--- config.mk ---
export PLATFORM = ihp-sg13g2
export DESIGN_NAME = vend_machine_param
export DESIGN_NICKNAME = d
export VERILOG_FILES = /design/src/rtl/vend_machine_param.sv
export SDC_FILE = /design/constraint.sdc
export NUM_CORES = 1
export LEC_CHECK = 0
export ABC_CLOCK_PERIOD_IN_PS = 2140
export BUFFER_PORTS_ARGS = -buffer_cell sg13g2_buf_2
export CAP_MARGIN = 20
export CELL_PAD_IN_SITES_DETAIL_PLACEMENT = 0
export CELL_PAD_IN_SITES_GLOBAL_PLACEMENT = 2
export CORE_MARGIN = 25
export CORE_UTILIZATION = 36
export CTS_BUF_LIST = sg13g2_buf_8
export CTS_CLUSTER_SIZE = 8
export DETAILED_ROUTE_END_ITERATION = 8
export HOLD_SLACK_MARGIN = 0.02
export PLACE_DENSITY_LB_ADDON = 0.05
export SLEW_MARGIN = 20
export SYNTH_ARGS = -nofsm -noshare
export SYNTH_HDL_FRONTEND = slang
export SYNTH_SLANG_ARGS = --single-unit
--- constraint.sdc ---
create_clock -name clk -period 2.14 [get_ports clk]
set_input_delay 0.107 -clock clk [delete_from_list [all_inputs] [get_ports clk]]
set_output_delay 0.107 -clock clk [all_outputs]
set_load 0.005 [all_outputs]
--- src/rtl/vend_machine_param.sv ---
`default_nettype none
// +---------------------------------------------------------------------------+
// | Module   : vend_machine_param                                             |
// | Purpose  : Single-item vending controller. Coins add credit, reaching     |
// |            PRICE releases the item, overpayment is returned one 50-unit   |
// |            change pulse per cycle. The REFUND path for cancel exists only |
// |            when the macro VEND_CANCEL_EN is defined.                      |
// | Ports    : clk          - rising-edge clock                               |
// |            reset_n      - asynchronous active-low reset                   |
// |            coin_valid   - coin offered this cycle                         |
// |            coin_val     - coin value (50-unit steps)                      |
// |            cancel       - refund request (VEND_CANCEL_EN builds only)     |
// |            dispense_ack - mechanism has taken the item                    |
// |            coin_ready   - machine accepting coins (decoded from state)    |
// |            coin_reject  - one-cycle pulse, offered coin returned          |
// |            dispense     - item release request, held until ack           |
// |            change       - one-cycle pulse per change/refund unit          |
// |            credit       - held credit, registered                         |
// | Revision : 1.0 - initial release                                          |
// +---------------------------------------------------------------------------+
module vend_machine_param #(
   parameter int CREDIT_W   = 8,
   parameter int PRICE      = 3,
   parameter int MAX_CREDIT = 15
) (
   input  logic                clk,
   input  logic                reset_n,
   input  logic                coin_valid,
   input  logic [CREDIT_W-1:0] coin_val,
   input  logic                cancel,
   input  logic                dispense_ack,
   output logic                coin_ready,
   output logic                coin_reject,
   output logic                dispense,
   output logic                change,
   output logic [CREDIT_W-1:0] credit
);

   typedef enum logic [2:0] {
      ST_IDLE    = 3'd0,
      ST_COLLECT = 3'd1,
      ST_VEND    = 3'd2,
      ST_CHANGE  = 3'd3,
      ST_REFUND  = 3'd4
   } state_t;

   localparam logic [CREDIT_W-1:0] c_price = CREDIT_W'(PRICE);
   localparam logic [CREDIT_W-1:0] c_one   = CREDIT_W'(1);
   localparam logic [CREDIT_W:0]   c_max   = (CREDIT_W+1)'(MAX_CREDIT);

   state_t              state_q, state_d;
   logic [CREDIT_W-1:0] credit_q, credit_d;
   logic                dispense_q, dispense_d;
   logic                change_q, change_d;
   logic                coin_reject_q, coin_reject_d;

   // One extra bit so an over-limit sum can never wrap back under MAX_CREDIT.
   logic [CREDIT_W:0]   w_sum;
   logic                w_coin_ok;

`ifdef VEND_CANCEL_EN
   // A cancel arriving with a coin is remembered and acted on one cycle later.
   logic                cancel_pend_q, cancel_pend_d;
   logic                w_cancel_req;
   assign w_cancel_req = cancel | cancel_pend_q;
`else
   logic                w_unused_cancel;
   assign w_unused_cancel = cancel;
`endif

   assign coin_ready  = (state_q == ST_IDLE) || (state_q == ST_COLLECT);
   assign coin_reject = coin_reject_q;
   assign dispense    = dispense_q;
   assign change      = change_q;
   assign credit      = credit_q;

   assign w_sum     = {1'b0, credit_q} + {1'b0, coin_val};
   assign w_coin_ok = coin_valid && coin_ready && (coin_val != '0) && (w_sum <= c_max);

   always_comb begin
      state_d       = state_q;
      credit_d      = credit_q;
      dispense_d    = dispense_q;
      change_d      = 1'b0;
      coin_reject_d = coin_valid && !w_coin_ok;
`ifdef VEND_CANCEL_EN
      cancel_pend_d = 1'b0;
`endif
      case (state_q)
         ST_IDLE: begin
            if (w_coin_ok) begin
               credit_d = w_sum[CREDIT_W-1:0];
               state_d  = ST_COLLECT;
`ifdef VEND_CANCEL_EN
               cancel_pend_d = cancel;
`endif
            end
         end
         ST_COLLECT: begin
            if (credit_q >= c_price) begin
               // Vend has priority; a legal coin in this cycle still counts.
               state_d    = ST_VEND;
               dispense_d = 1'b1;
               credit_d   = (w_coin_ok ? w_sum[CREDIT_W-1:0] : credit_q) - c_price;
            end else if (w_coin_ok) begin
               credit_d = w_sum[CREDIT_W-1:0];
`ifdef VEND_CANCEL_EN
               cancel_pend_d = cancel;
            end else if (w_cancel_req && (credit_q != '0)) begin
               // First refund pulse issues on entry to REFUND.
               state_d  = (credit_q == c_one) ? ST_IDLE : ST_REFUND;
               change_d = 1'b1;
               credit_d = credit_q - c_one;
`endif
            end
         end
         ST_VEND: begin
            if (dispense_ack) begin
               dispense_d = 1'b0;
               if (credit_q != '0) begin
                  // First change pulse in the cycle right after the ack.
                  change_d = 1'b1;
                  credit_d = credit_q - c_one;
                  state_d  = (credit_q == c_one) ? ST_IDLE : ST_CHANGE;
               end else begin
                  state_d = ST_IDLE;
               end
            end
         end
         ST_CHANGE, ST_REFUND: begin
            if (credit_q != '0) begin
               change_d = 1'b1;
               credit_d = credit_q - c_one;
               if (credit_q == c_one) begin
                  state_d = ST_IDLE;
               end
            end else begin
               state_d = ST_IDLE;
            end
         end
         default: begin
            state_d    = ST_IDLE;
            credit_d   = '0;
            dispense_d = 1'b0;
         end
      endcase
   end

   always_ff @(posedge clk or negedge reset_n) begin
      if (!reset_n) begin
         state_q       <= ST_IDLE;
         credit_q      <= '0;
         dispense_q    <= 1'b0;
         change_q      <= 1'b0;
         coin_reject_q <= 1'b0;
`ifdef VEND_CANCEL_EN
         cancel_pend_q <= 1'b0;
`endif
      end else begin
         state_q       <= state_d;
         credit_q      <= credit_d;
         dispense_q    <= dispense_d;
         change_q      <= change_d;
         coin_reject_q <= coin_reject_d;
`ifdef VEND_CANCEL_EN
         cancel_pend_q <= cancel_pend_d;
`endif
      end
   end

endmodule
`default_nettype wire

==> results.md, run 1 <==
- Clock Path Buffers: 2
- Final setup viols: 0
- First-pass GRT wire length: 8290 microns
- Cts bufs inserted: 3
- Cell family with most CP delay: simple AND/OR/NAND/NOR gates
- Wire length per cell: 25.0 microns
- Run status: completed
- Detailed Place HPWL: 4200 microns
- Number of antenna diodes: 0
- Largest net degree at the start of global routing: 9
- Clock Skew: 0.00233 ns
- Worst Tran Pin Value: 0.446 ns
- Clock Latency Late Sink: 0.13 ns
- CTS tree: done
- Syn Area/Cell: 12.8 sq um
- GRT Util Overall: 0.0441
- Setup Fix Bufs, Post-CTS: 0
- Number of routed nets with antenna violations: 0
- Fill count: 407
- Finished Layout Cells: 205
- CP Data Required Time: 2.14 ns
- Setup ws final: 0.345 ns
- Leakage: 217 nW
- Setup repair after global routing missed its margin: no
- Top cell by count, worst path: or4_1
- Post-layout min period: 1.80 ns
- Nets: 219
- Critical Path End Type: flip-flop
- Slew Viols, Final: 0
- Sequential-to-total area share from yosys stat: 0.283
- Drt total wl: 5130 microns
- Most frequent cells in the layout: buf_2 (24), nor2_1 (20), a21oi_1 (16), dfrbpq_1 (13)
- Worst min path class: input port to flip-flop
- Core Rows: 20
- Period utilisation layout: 0.839
- Die area: 0.0166 sq mm
- Placer congestion estimate: 0.466
- Max-fanout violation count: 0
- Slew HR: 0.822
- DRC Markers: 0
- H-Tree Level Count: 1
- I/O pins: 25
- CP Buf/Inv Count: 0
- Synth cell types: 29
- Post-synthesis register bit count: 13
- Critical Path Source Type: flip-flop
- Hold Fails Final Rpt: 0
- Post-route setup TNS: 0 ns
- Max Cap Viol: 0
- Crit path largest cell delay: 0.40 ns
- Max VDD drop: 9030 uV
- Clock sinks: 13
- Slowest CP cell: a221oi_1
- Die width: 129 microns
- Area delta synth->final: 11.9%
- Vias: 1,319
- CTS root buf: buf_8
- Hold-fix buffers at CTS: 0
- Power density over cell area: 473 mW/mm^2
- Antenna violations before repair: 0
- Critical Path AT: 1.80 ns
- Global Route Metal4 Usage: 0
- Synth Net Count: 188
- CP Class: flip-flop to flip-flop
- Synth Warn #: 1
- Post-DR vias/cell: 6.43
- Most common cell after layout, fill and taps aside: buf_2
- Synth Cell Area: 0.00225 sq mm
- Max Clock Freq: 557 MHz
- Drt pass-1 iters: 4
- Vias in the first global route: 1,374
- Initial detailed-routing violation count: 58
- Crit-path cells: or4_1 -> or4_1 -> or4_1 -> a221oi_1 -> nand3b_1 -> nand4_1
- PortBufs: 23
- Inst Count DP: 201
- Fin util: 0.425
- Initial Util: 0.380
- Chip height: 129 microns
- Metal2 Use GR: 0.0993
- Top FF cell, synth: dfrbpq_1
- Most Crowded Layer GR: Metal2
- Metal3 GRT Util: 0.0793
- Cells after Synth: 175
- Std-Cell Core Area: 0.00591 sq mm
- Share of cells above drive strength 1: 0.146
- CTS clk-pin slew, worst paths: 0.03 ns
- Well Taps: 0
- Pre-CTS WS: 0.382 ns
- Worst Path Max Fanout: 7
- Post-CTS sizing: 0
- Total gr overflow: 0
[kinds of logic (layout without fill, tap and decap cells)]
logic type,Yosys count,count (layout),share of synthesized area
xor+xnor,8,8,0.0517
mux,2,2,0.0161
buf+inv,19,49,0.0726
compound gates,49,49,0.232
flops,13,13,0.283
simple gates,84,84,0.344
[final timing paths]
| kind | from | endpoint | slack [ns] | cells after the start |
|---|---|---|---|---|
| worst max-delay path | credit[5] | credit[5] | 0.34 | 6 |
| worst min register to register | dispense | dispense | 0.30 | 2 |
| max in group asynchronous | reset_n | change | 1.63 | 2 |
| worst min-delay path | coin_valid | coin_reject | 0.13 | 3 |
| min in group asynchronous | reset_n | dispense | 0.21 | 1 |
| worst max register to register | credit[5] | credit[5] | 0.34 | 6 |
[report_power, final]
group / internal, mW / total [mW] / switching (mW)
registers: 0.429 / 0.502 / 0.0733
clock network: 0.105 / 0.167 / 0.0619
logic: 0.246 / 0.522 / 0.276
total: 0.779 / 1.19 / 0.411
[cells in the mapped netlist (2+ instances only)]
cell      number  area, sq um
dfrbpq_1      13          637
xnor2_1        5         72.6
nor2b_1        2         18.1
and2_1         7         63.5
nand2b_1       4         36.3
or2_1          3         27.2
mux2_1         2         36.3
or2_2          3         32.7
nor3_1         9         81.6
nor4_1         3         32.7
nand3_1        8         72.6
a221oi_1       6         87.1
o21ai_1       12          109
inv_1          9         49.0
a21oi_1       16          145
nand2_1       11         79.8
buf_1          2         14.5
buf_2          3         27.2
a22oi_1        5         54.2
xor2_1         3         43.5
buf_4          5         72.6
nand4_1        2         21.8
nor2_1        20          145
and4_1         2         29.0
or3_1          2         25.4
nand3b_1       4         50.8
or4_1          3         43.5
a21o_1        10          127
[through the flow]
stage                     hold WS, ns  total power, mW  area [sq um]
after CTS                       0.127             1.19          2510
after global routing            0.125             1.28          2510
final                           0.129             1.19          2510
after floorplan                 0.186            0.877          2250
after global placement          0.264             1.02          2440
after detailed placement        0.263             1.03          2440
[metal layers]
metal / part of all wire / wire length, microns
Metal2: 0.50 / 2550
Metal3: 0.50 / 2560
Metal4: 0.0035 / 18
Metal5: 0 / 0
[layout make-up]
cell class                      instances  area [sq um]  share of cell area
Multi-Input combinational cell        143          1450               0.576
Sequential cell                        13           637               0.253
Timing Repair Buffer                   36           305               0.121
Clock buffer                            3          70.8              0.0281
Inverter                                9          49.0              0.0195
Clock inverter                          1          5.44             0.00216
[flip-flops by register name (all words and copies together), names as in the netlist]
register,cells
credit,8
state_q,2
change,1
coin_reject,1
dispense,1
[worst reg2reg max path, delay by kind of cell, from the launching register on]
family	cells	stage delay (ns)
AO/OA/AOI/OAI	1	0.40
flip-flops	1	0.23
AND/OR/NAND/NOR	5	1.04
No activity file was read; power rests on OpenSTA's default activity.
==> run 2: changes to the inputs <==
--- a/config.mk
+++ b/config.mk
@@ -5,13 +5,14 @@
 export SDC_FILE = /design/constraint.sdc
 export NUM_CORES = 1
 export LEC_CHECK = 0
-export ABC_CLOCK_PERIOD_IN_PS = 2140
+export ABC_AREA = 1
+export ABC_CLOCK_PERIOD_IN_PS = 1700
 export BUFFER_PORTS_ARGS = -buffer_cell sg13g2_buf_2
 export CAP_MARGIN = 20
 export CELL_PAD_IN_SITES_DETAIL_PLACEMENT = 0
 export CELL_PAD_IN_SITES_GLOBAL_PLACEMENT = 2
 export CORE_MARGIN = 25
-export CORE_UTILIZATION = 36
+export CORE_UTILIZATION = 34
 export CTS_BUF_LIST = sg13g2_buf_8
 export CTS_CLUSTER_SIZE = 8
 export DETAILED_ROUTE_END_ITERATION = 8
==> constraint.sdc (replaced) <==
create_clock -name clk -period 1.7 [get_ports clk]
set_input_delay 0.085 -clock clk [delete_from_list [all_inputs] [get_ports clk]]
set_output_delay 0.085 -clock clk [all_outputs]
set_load 0.005 [all_outputs]
==> run 2 against run 1 <==
Utilization fell by 1.8 points. Combinational power grew 84%. Sequential power increased by 45%. Count of clock-buffer cells in the layout is the same. Final area down 6.0%. Register-to-register slack worse by 0.14 ns. First-iteration DRC count shrank 53%. Final cell count up 2.0%. Highest routed layer unchanged. Maximum frequency grew 20%. Die area is 2.5% lower. Global-route usage shrank 0.36 points. Clock power is 26% higher.
==> results.md, run 2 <==
- Synth top area share: 0.313 (+0.0293)
- Fill count: 404 (-0.74%)
- Period utilisation layout: 0.879 (+0.0400)
- Max Clock Freq: 669 MHz (+20%)
- Max Cap Viol: 0 (unchanged)
- Sequential-to-total area share from yosys stat: 0.313 (+0.0293)
- Sequential Power Share: 0.383 (-0.039)
- Metal3 WL: 2120 microns (-17%)
- Reg2reg end: credit[4]
- Std-Cell Core Area: 0.00581 sq mm (-1.8%)
- Post-Layout Inst Area: 0.00236 sq mm (-6.0%)
- Vias in the first global route: 1,218 (-11%)
- WL Metal2: 2440 microns (-4.1%)
- Final setup viols: 0 (unchanged)
- Share of cells above drive strength 1: 0.220 (+0.0738)
- Hold Fails Final Rpt: 0 (unchanged)
- Synth Warn #: 1 (unchanged)
- Detailed Place HPWL: 3800 microns (-9.3%)
- CTS clk-pin slew, worst paths: 0.03 ns (about the same)
- Cts bufs inserted: 3 (unchanged)
- Syn Area/Cell: 11.7 sq um (-8.8%)
- Comb pwr share: 0.506 (+0.068)
- CTS tree: done
- Synth Cell Area: 0.00204 sq mm (-9.4%)
- Number of routed nets with antenna violations: 0 (unchanged)
- Antenna violations before repair: 0 (unchanged)
- Critical Path Source Type: flip-flop
- Max VDD drop: 6150 uV (-32%)
- CP Data Required Time: 1.70 ns (-0.44 ns)
- Worst Path Max Fanout: 7 (unchanged)
- GRT Util Overall: 0.0405 (-0.00363)
- DP Area: 0.00227 sq mm (-6.8%)
- Leakage: 219 nW (+0.76%)
- Vias: 1,163 (-12%)
- Setup Fix Bufs, Post-CTS: 0 (unchanged)
- Placer congestion estimate: 0.476 (+2.1%)
- Largest net degree at the start of global routing: 9 (unchanged)
- I/O pins: 25 (unchanged)
- Internal power: 1.16 mW (+49%)
- Number of antenna diodes: 0 (unchanged)
- Post-CTS sizing: 0 (unchanged)
- Max-fanout violation count: 0 (unchanged)
- Hold path start: coin_valid
- Top FF cell, synth: dfrbpq_1
- Crit-path cells: nand2_2 -> o21ai_1 -> nand2_2 -> nand2_2 -> nand2_2 -> nand2_2 -> nand2_2 -> nand2_2 -> nand3_1 -> buf_4 -> nand2_2 -> nand2_1 -> nand2_1 -> nand2_1 -> a22oi_1
- Die width: 127 microns (-1.2%)
- Post-layout min period: 1.49 ns (-0.301 ns)
- Post-route setup TNS: 0 ns (unchanged)
- Drt pass-1 iters: 4 (unchanged)
- Top cell by count, worst path: nand2_2
- Run status: completed
- Critical Path End Type: flip-flop
- Clock Latency Late Sink: 0.13 ns (about the same)
- Clock Skew: 0.000743 ns (-0.00158 ns)
- R2r worst-path depth: 15 (+9)
- Slew Viols, Final: 0 (unchanged)
- Drt total wl: 4600 microns (-10%)
- Hold Path Depth: 3 (unchanged)
- Worst R2R Setup Slack: 0.21 ns (-0.14 ns)
- Slowest CP cell: dfrbpq_1
- Switch Pwr: 0.738 mW (+80%)
- Synth Net Count: 187 (-0.53%)
- Worst min path class: input port to flip-flop
- Post-DR vias/cell: 5.56 (-14%)
- Area delta synth->final: 16.0%
- Clk pwr share: 0.111 (-0.029)
- Initial Util: 0.351 (-0.0291)
- Wire length on Metal4: 37 microns (+110%)
- Well Taps: 0 (unchanged)
- Wire length per cell: 22.0 microns (-12%)
- Setup repair after global routing missed its margin: no
- Worst Tran Pin Value: 0.243 ns (-0.204 ns)
- Top post-synthesis cells by area: dfrbpq_1 (31%), nand2_1 (9.6%), nor2_1 (9.6%)
- Initial detailed-routing violation count: 27 (-53%)
- PortBufs: 23 (unchanged)
- Power density over cell area: 804 mW/mm^2 (+70%)
- Core Rows: 20 (unchanged)
- Commonest cells in the netlist: nand2_1 (27), nor2_1 (27), inv_1 (24)
- Reg-to-Reg Start: credit[0]
- Nets: 223 (+1.8%)
- H-Tree Level Count: 1 (unchanged)
- Clock sinks: 13 (unchanged)
- Max FFs per register: 8 (unchanged)
- CTS root buf: buf_8
- Post-synthesis register bit count: 13 (unchanged)
- Chip height: 127 microns (-1.2%)
- DRC Markers: 0 (unchanged)
- CP Class: flip-flop to flip-flop
- Cells after Synth: 174 (-0.57%)
- Cell taking the most area after synthesis: dfrbpq_1
- Crit path largest cell delay: 0.24 ns (-0.16 ns)
- Die area: 0.0162 sq mm (-2.5%)
- Net Sw Frac: 0.388 (+0.0433)
- Synth cell types: 24 (-17%)
- Total gr overflow: 0 (unchanged)
- First-pass GRT wire length: 7300 microns (-12%)
- Critical Path AT: 1.50 ns (-0.30 ns)
- Register Area: 637 sq um (unchanged)
- Slew HR: 0.903 (+0.0813)
- Most frequent cells in the layout: nor2_1 (27), nand2_1 (27), inv_1 (25), buf_2 (23), nand3_1 (14)
- Clock Path Buffers: 2 (unchanged)
- Hold-fix buffers at CTS: 0 (unchanged)
- Multi-input gate area: 0.00123 sq mm (-15%)
- Hold endpoint: coin_reject
==> run 2: changes by cell type after synthesis, moves of 6 or more <==
cell / previous run / this run
nor2_1: 20 / 27
and2_1: 7 / 1
a221oi_1: 6 / 0
o21ai_1: 12 / 6
inv_1: 9 / 24
nand3_1: 8 / 14
nand2_1: 11 / 27
nand2_2: 0 / 12
a21o_1: 10 / 1
==> run 2: final cells by class <==
type / instances / area share
flip-flops and latches: 13 / 0.269
clock buffers: 3 / 0.0299
clock inverters: 1 / 0.00230
inverters: 24 / 0.0553
repair buffers: 33 / 0.122
multi-input cells: 135 / 0.521
==> run 2: worst max path at each step <==
stage	start	end	slack, ns	depth (start not counted)
2_1_floorplan	credit[1]	credit[2]	0.35	14
3_3_place_gp	credit[0]	credit[5]	0.14	14
3_5_place_dp	credit[0]	credit[2]	0.13	14
4_1_cts	credit[0]	credit[5]	0.12	14
5_1_grt	state_q[1]	credit[6]	0.02	13
6_report	credit[0]	credit[4]	0.21	15
==> run 2: power by group through the flow <==
stage          sequential (mW)  clock (mW)  combinational (mW)
2_1_floorplan            0.727           0               0.675
3_3_place_gp             0.728           0               0.959
3_5_place_dp             0.732           0               0.964
4_1_cts                  0.729       0.217               0.967
5_1_grt                  0.743       0.228                1.10
6_report                 0.728       0.211               0.962
==> run 2: cells by family after synthesis <==
group / share of synthesized area
flops: 0.313
compound gates: 0.119
simple gates: 0.443
buf+inv: 0.0828
xor+xnor: 0.0427
==> run 2: critical path: cells and delay by family (launching register included) <==
kind,cells,cell delay (ns)
AND/OR/NAND/NOR,12,0.76
AO/OA/AOI/OAI,2,0.25
flip-flops,1,0.24
buffers and inverters,1,0.10
==> run 2: routing by layer <==
metal | vias to the layer above | global-route usage | share of wire
Metal2 | 508 | 0.0937 | 0.53
Metal4 | 0 | 0 | 0.0080
Metal5 | - | 0 | 0
Metal1 | 645 | - | -
Metal3 | 10 | 0.0707 | 0.46
==> run 2: metrics by stage <==
| step | std cells | total power, mW | utilization | worst slack (ns) | hold slack [ns] |
|---|---|---|---|---|---|
| 3_5_place_dp | 204 | 1.70 | 0.392 | 0.131 | 0.279 |
| 2_1_floorplan | 174 | 1.40 | - | 0.346 | 0.182 |
| 5_1_grt | 209 | 2.07 | 0.407 | 0.0237 | 0.147 |
| 6_report | 209 | 1.90 | 0.407 | 0.206 | 0.135 |
| 4_1_cts | 208 | 1.91 | 0.405 | 0.118 | 0.132 |
| 3_3_place_gp | 204 | 1.69 | 0.392 | 0.143 | 0.271 |
==> run 3: changes to the inputs <==
==> constraint.sdc (replaced) <==
create_clock -name clk -period 1.7 [get_ports clk]
set_input_delay 0.255 -clock clk [delete_from_list [all_inputs] [get_ports clk]]
set_output_delay 0.255 -clock clk [all_outputs]
set_load 0.005 [all_outputs]
==> run 3 against run 2 <==
Worst hold slack better by 0.17 ns. Critical path depth is 2 lower. Maximum frequency is 0.58% higher. Worst setup slack improved by 0.0086 ns. Global-route usage up 0.082 points. Flip-flop and latch count unchanged. Final area rose by 0.31%. Utilization increased by 0.13 points. Routed wire length rose by 0.57%. Sequential power about the same. Critical path type unchanged. Largest power group unchanged. Highest routed layer unchanged.
==> results.md, run 3 (synthesized netlist as in run 2, its figures left out) <==
- Cts bufs inserted: 3 (unchanged)
- I/O pins: 25 (unchanged)
- Fill count: 396 (-2.0%)
- Post-route setup TNS: 0 ns (unchanged)
- Slew HR: 0.898 (-0.00479)
- Hold endpoint: coin_reject
- Largest net degree at the start of global routing: 9 (unchanged)
- Max-fanout violation count: 0 (unchanged)
- Critical Path End Type: flip-flop
- CP Data Required Time: 1.71 ns (about the same)
- Setup ws final: 0.214 ns (+0.00855 ns)
- GRT Util Overall: 0.0413 (+0.000823)
- Die width: 127 microns (unchanged)
- Hold-fix buffers at CTS: 0 (unchanged)
- Total gr overflow: 0 (unchanged)
- Critical Path AT: 1.49 ns (about the same)
- Std-Cell Core Area: 0.00581 sq mm (unchanged)
- Drt pass-1 iters: 4 (unchanged)
- H-Tree Level Count: 1 (unchanged)
- Vias: 1,181 (+1.5%)
- Antenna violations before repair: 0 (unchanged)
- Most frequent cells in the layout: nor2_1 (27), nand2_1 (27), inv_1 (25), buf_2 (23), nand3_1 (14)
- Clock sinks: 13 (unchanged)
- CTS root buf: buf_8
- Worst Path Max Fanout: 5 (-2)
- Worst min path class: input port to flip-flop
- Max FFs per register: 8 (unchanged)
- Hold Fails Final Rpt: 0 (unchanged)
- Most Crowded Layer GR: Metal2
- Total power draw: 1.91 mW (+0.31%)
- CTS tree: done
- Setup repair after global routing missed its margin: no
- Clock Skew: 0.000838 ns (+0.0000954 ns)
- Post-Layout Inst Area: 0.00237 sq mm (+0.31%)
- Max VDD drop: 7560 uV (+23%)
- Max Cap Viol: 0 (unchanged)
- Core Rows: 20 (unchanged)
- DRC Markers: 0 (unchanged)
- Number of antenna diodes: 0 (unchanged)
- Area delta synth->final: 16.4%
- Placer congestion estimate: 0.476 (unchanged)
- Metal3 GRT Util: 0.0723 (+0.00156)
- Vias in the first global route: 1,284 (+5.4%)
- Hold Path Depth: 3 (unchanged)
- Nets: 224 (+0.45%)
- First-pass GRT wire length: 7400 microns (+1.4%)
- Initial Util: 0.351 (unchanged)
- Wire length per cell: 22.0 microns (about the same)
- Worst R2R Setup Slack: 0.21 ns (about the same)
- Initial detailed-routing violation count: 29 (+7.4%)
- Drt total wl: 4630 microns (+0.57%)
- Number of routed nets with antenna violations: 0 (unchanged)
- Die area: 0.0162 sq mm (unchanged)
- Pre-CTS WS: 0.0799 ns (-0.0510 ns)
- Final setup viols: 0 (unchanged)
- Period utilisation layout: 0.874 (-0.00503)
- Run status: completed
- CTS clk-pin slew, worst paths: 0.03 ns (about the same)
- Metal2 Use GR: 0.0954 (+0.00175)
- PortBufs: 23 (unchanged)
- Post-CTS sizing: 0 (unchanged)
- Detailed Place HPWL: 3750 microns (-1.4%)
- Hold path start: coin_valid
- R2r worst-path depth: 13 (-2)
- Power density over cell area: 804 mW/mm^2 (about the same)
- Slew Viols, Final: 0 (unchanged)
- Reg-to-Reg Start: state_q[1]
- DP Area: 0.00227 sq mm (unchanged)
- Setup Fix Bufs, Post-CTS: 0 (unchanged)
- Reg2reg end: credit[6]
- CP Class: flip-flop to flip-flop
- Well Taps: 0 (unchanged)
- Clock Path Buffers: 2 (unchanged)
- Leakage: 221 nW (+0.95%)
- Critical Path Source Type: flip-flop
- Post-DR vias/cell: 5.62 (+1.1%)
- Post-layout min period: 1.49 ns (-0.00855 ns)
- Chip height: 127 microns (unchanged)
- Max Clock Freq: 673 MHz (+0.58%)
- Share of cells above drive strength 1: 0.219 (-0.00105)
- Worst Tran Pin Value: 0.255 ns (+0.0120 ns)
- WHS: 0.300 ns (+0.165 ns)
- Clock Latency Late Sink: 0.13 ns (about the same)
- Global Route Metal4 Usage: 0 (unchanged)
-- run 3: changes by cell type in the layout (fill, tap and decap cells not counted), sizes merged --
| cell | change |
|---|---|
| buf | +1 |
-- run 3: how the worst max path moves through the flow --
stage,start,end,slack (ns),cells past startpoint
2_1_floorplan,coin_val[0],credit[2],0.34,14
3_3_place_gp,coin_val[0],credit[5],0.08,15
3_5_place_dp,coin_val[0],credit[2],0.08,15
4_1_cts,state_q[1],credit[2],0.13,13
5_1_grt,state_q[1],credit[6],0.002,13
6_report,state_q[1],credit[6],0.21,13
-- run 3: cell type report --
type	instances	area (sq um)	area share
flip-flops and latches	13	637	0.269
inverters	24	131	0.0551
clock buffers	3	70.8	0.0298
clock inverters	1	5.44	0.00230
repair buffers	34	296	0.125
multi-input cells	135	1230	0.520
-- run 3: layer usage --
metal   wire length [microns]  vias up
Metal5                      0        -
Metal1                      -      648
Metal3                   2180        4
Metal4                     11        0
Metal2                   2440      529
-- run 3: report_power, final --
part / internal [mW] / switching, mW
registers: 0.630 / 0.0957
logic: 0.403 / 0.565
clock network: 0.132 / 0.0802
-- run 3: per-stage QoR --
stage,util,cells
2_1_floorplan,-,174
3_3_place_gp,0.392,204
3_5_place_dp,0.392,204
4_1_cts,0.405,208
5_1_grt,0.408,210
6_report,0.408,210
-- run 3: critical path: stages (launching register included) --
cell      delay, ns
dfrbpq_1       0.20
inv_1          0.13
nand3_1        0.13
nor2_2         0.08
nand2_2        0.07
nor2b_2        0.10
nand2_2        0.09
nand2_1        0.06
nand2_2        0.07
nor2_2         0.12
nand3_1        0.13
nand2_1        0.05
nand3_1        0.07
a21oi_1        0.07
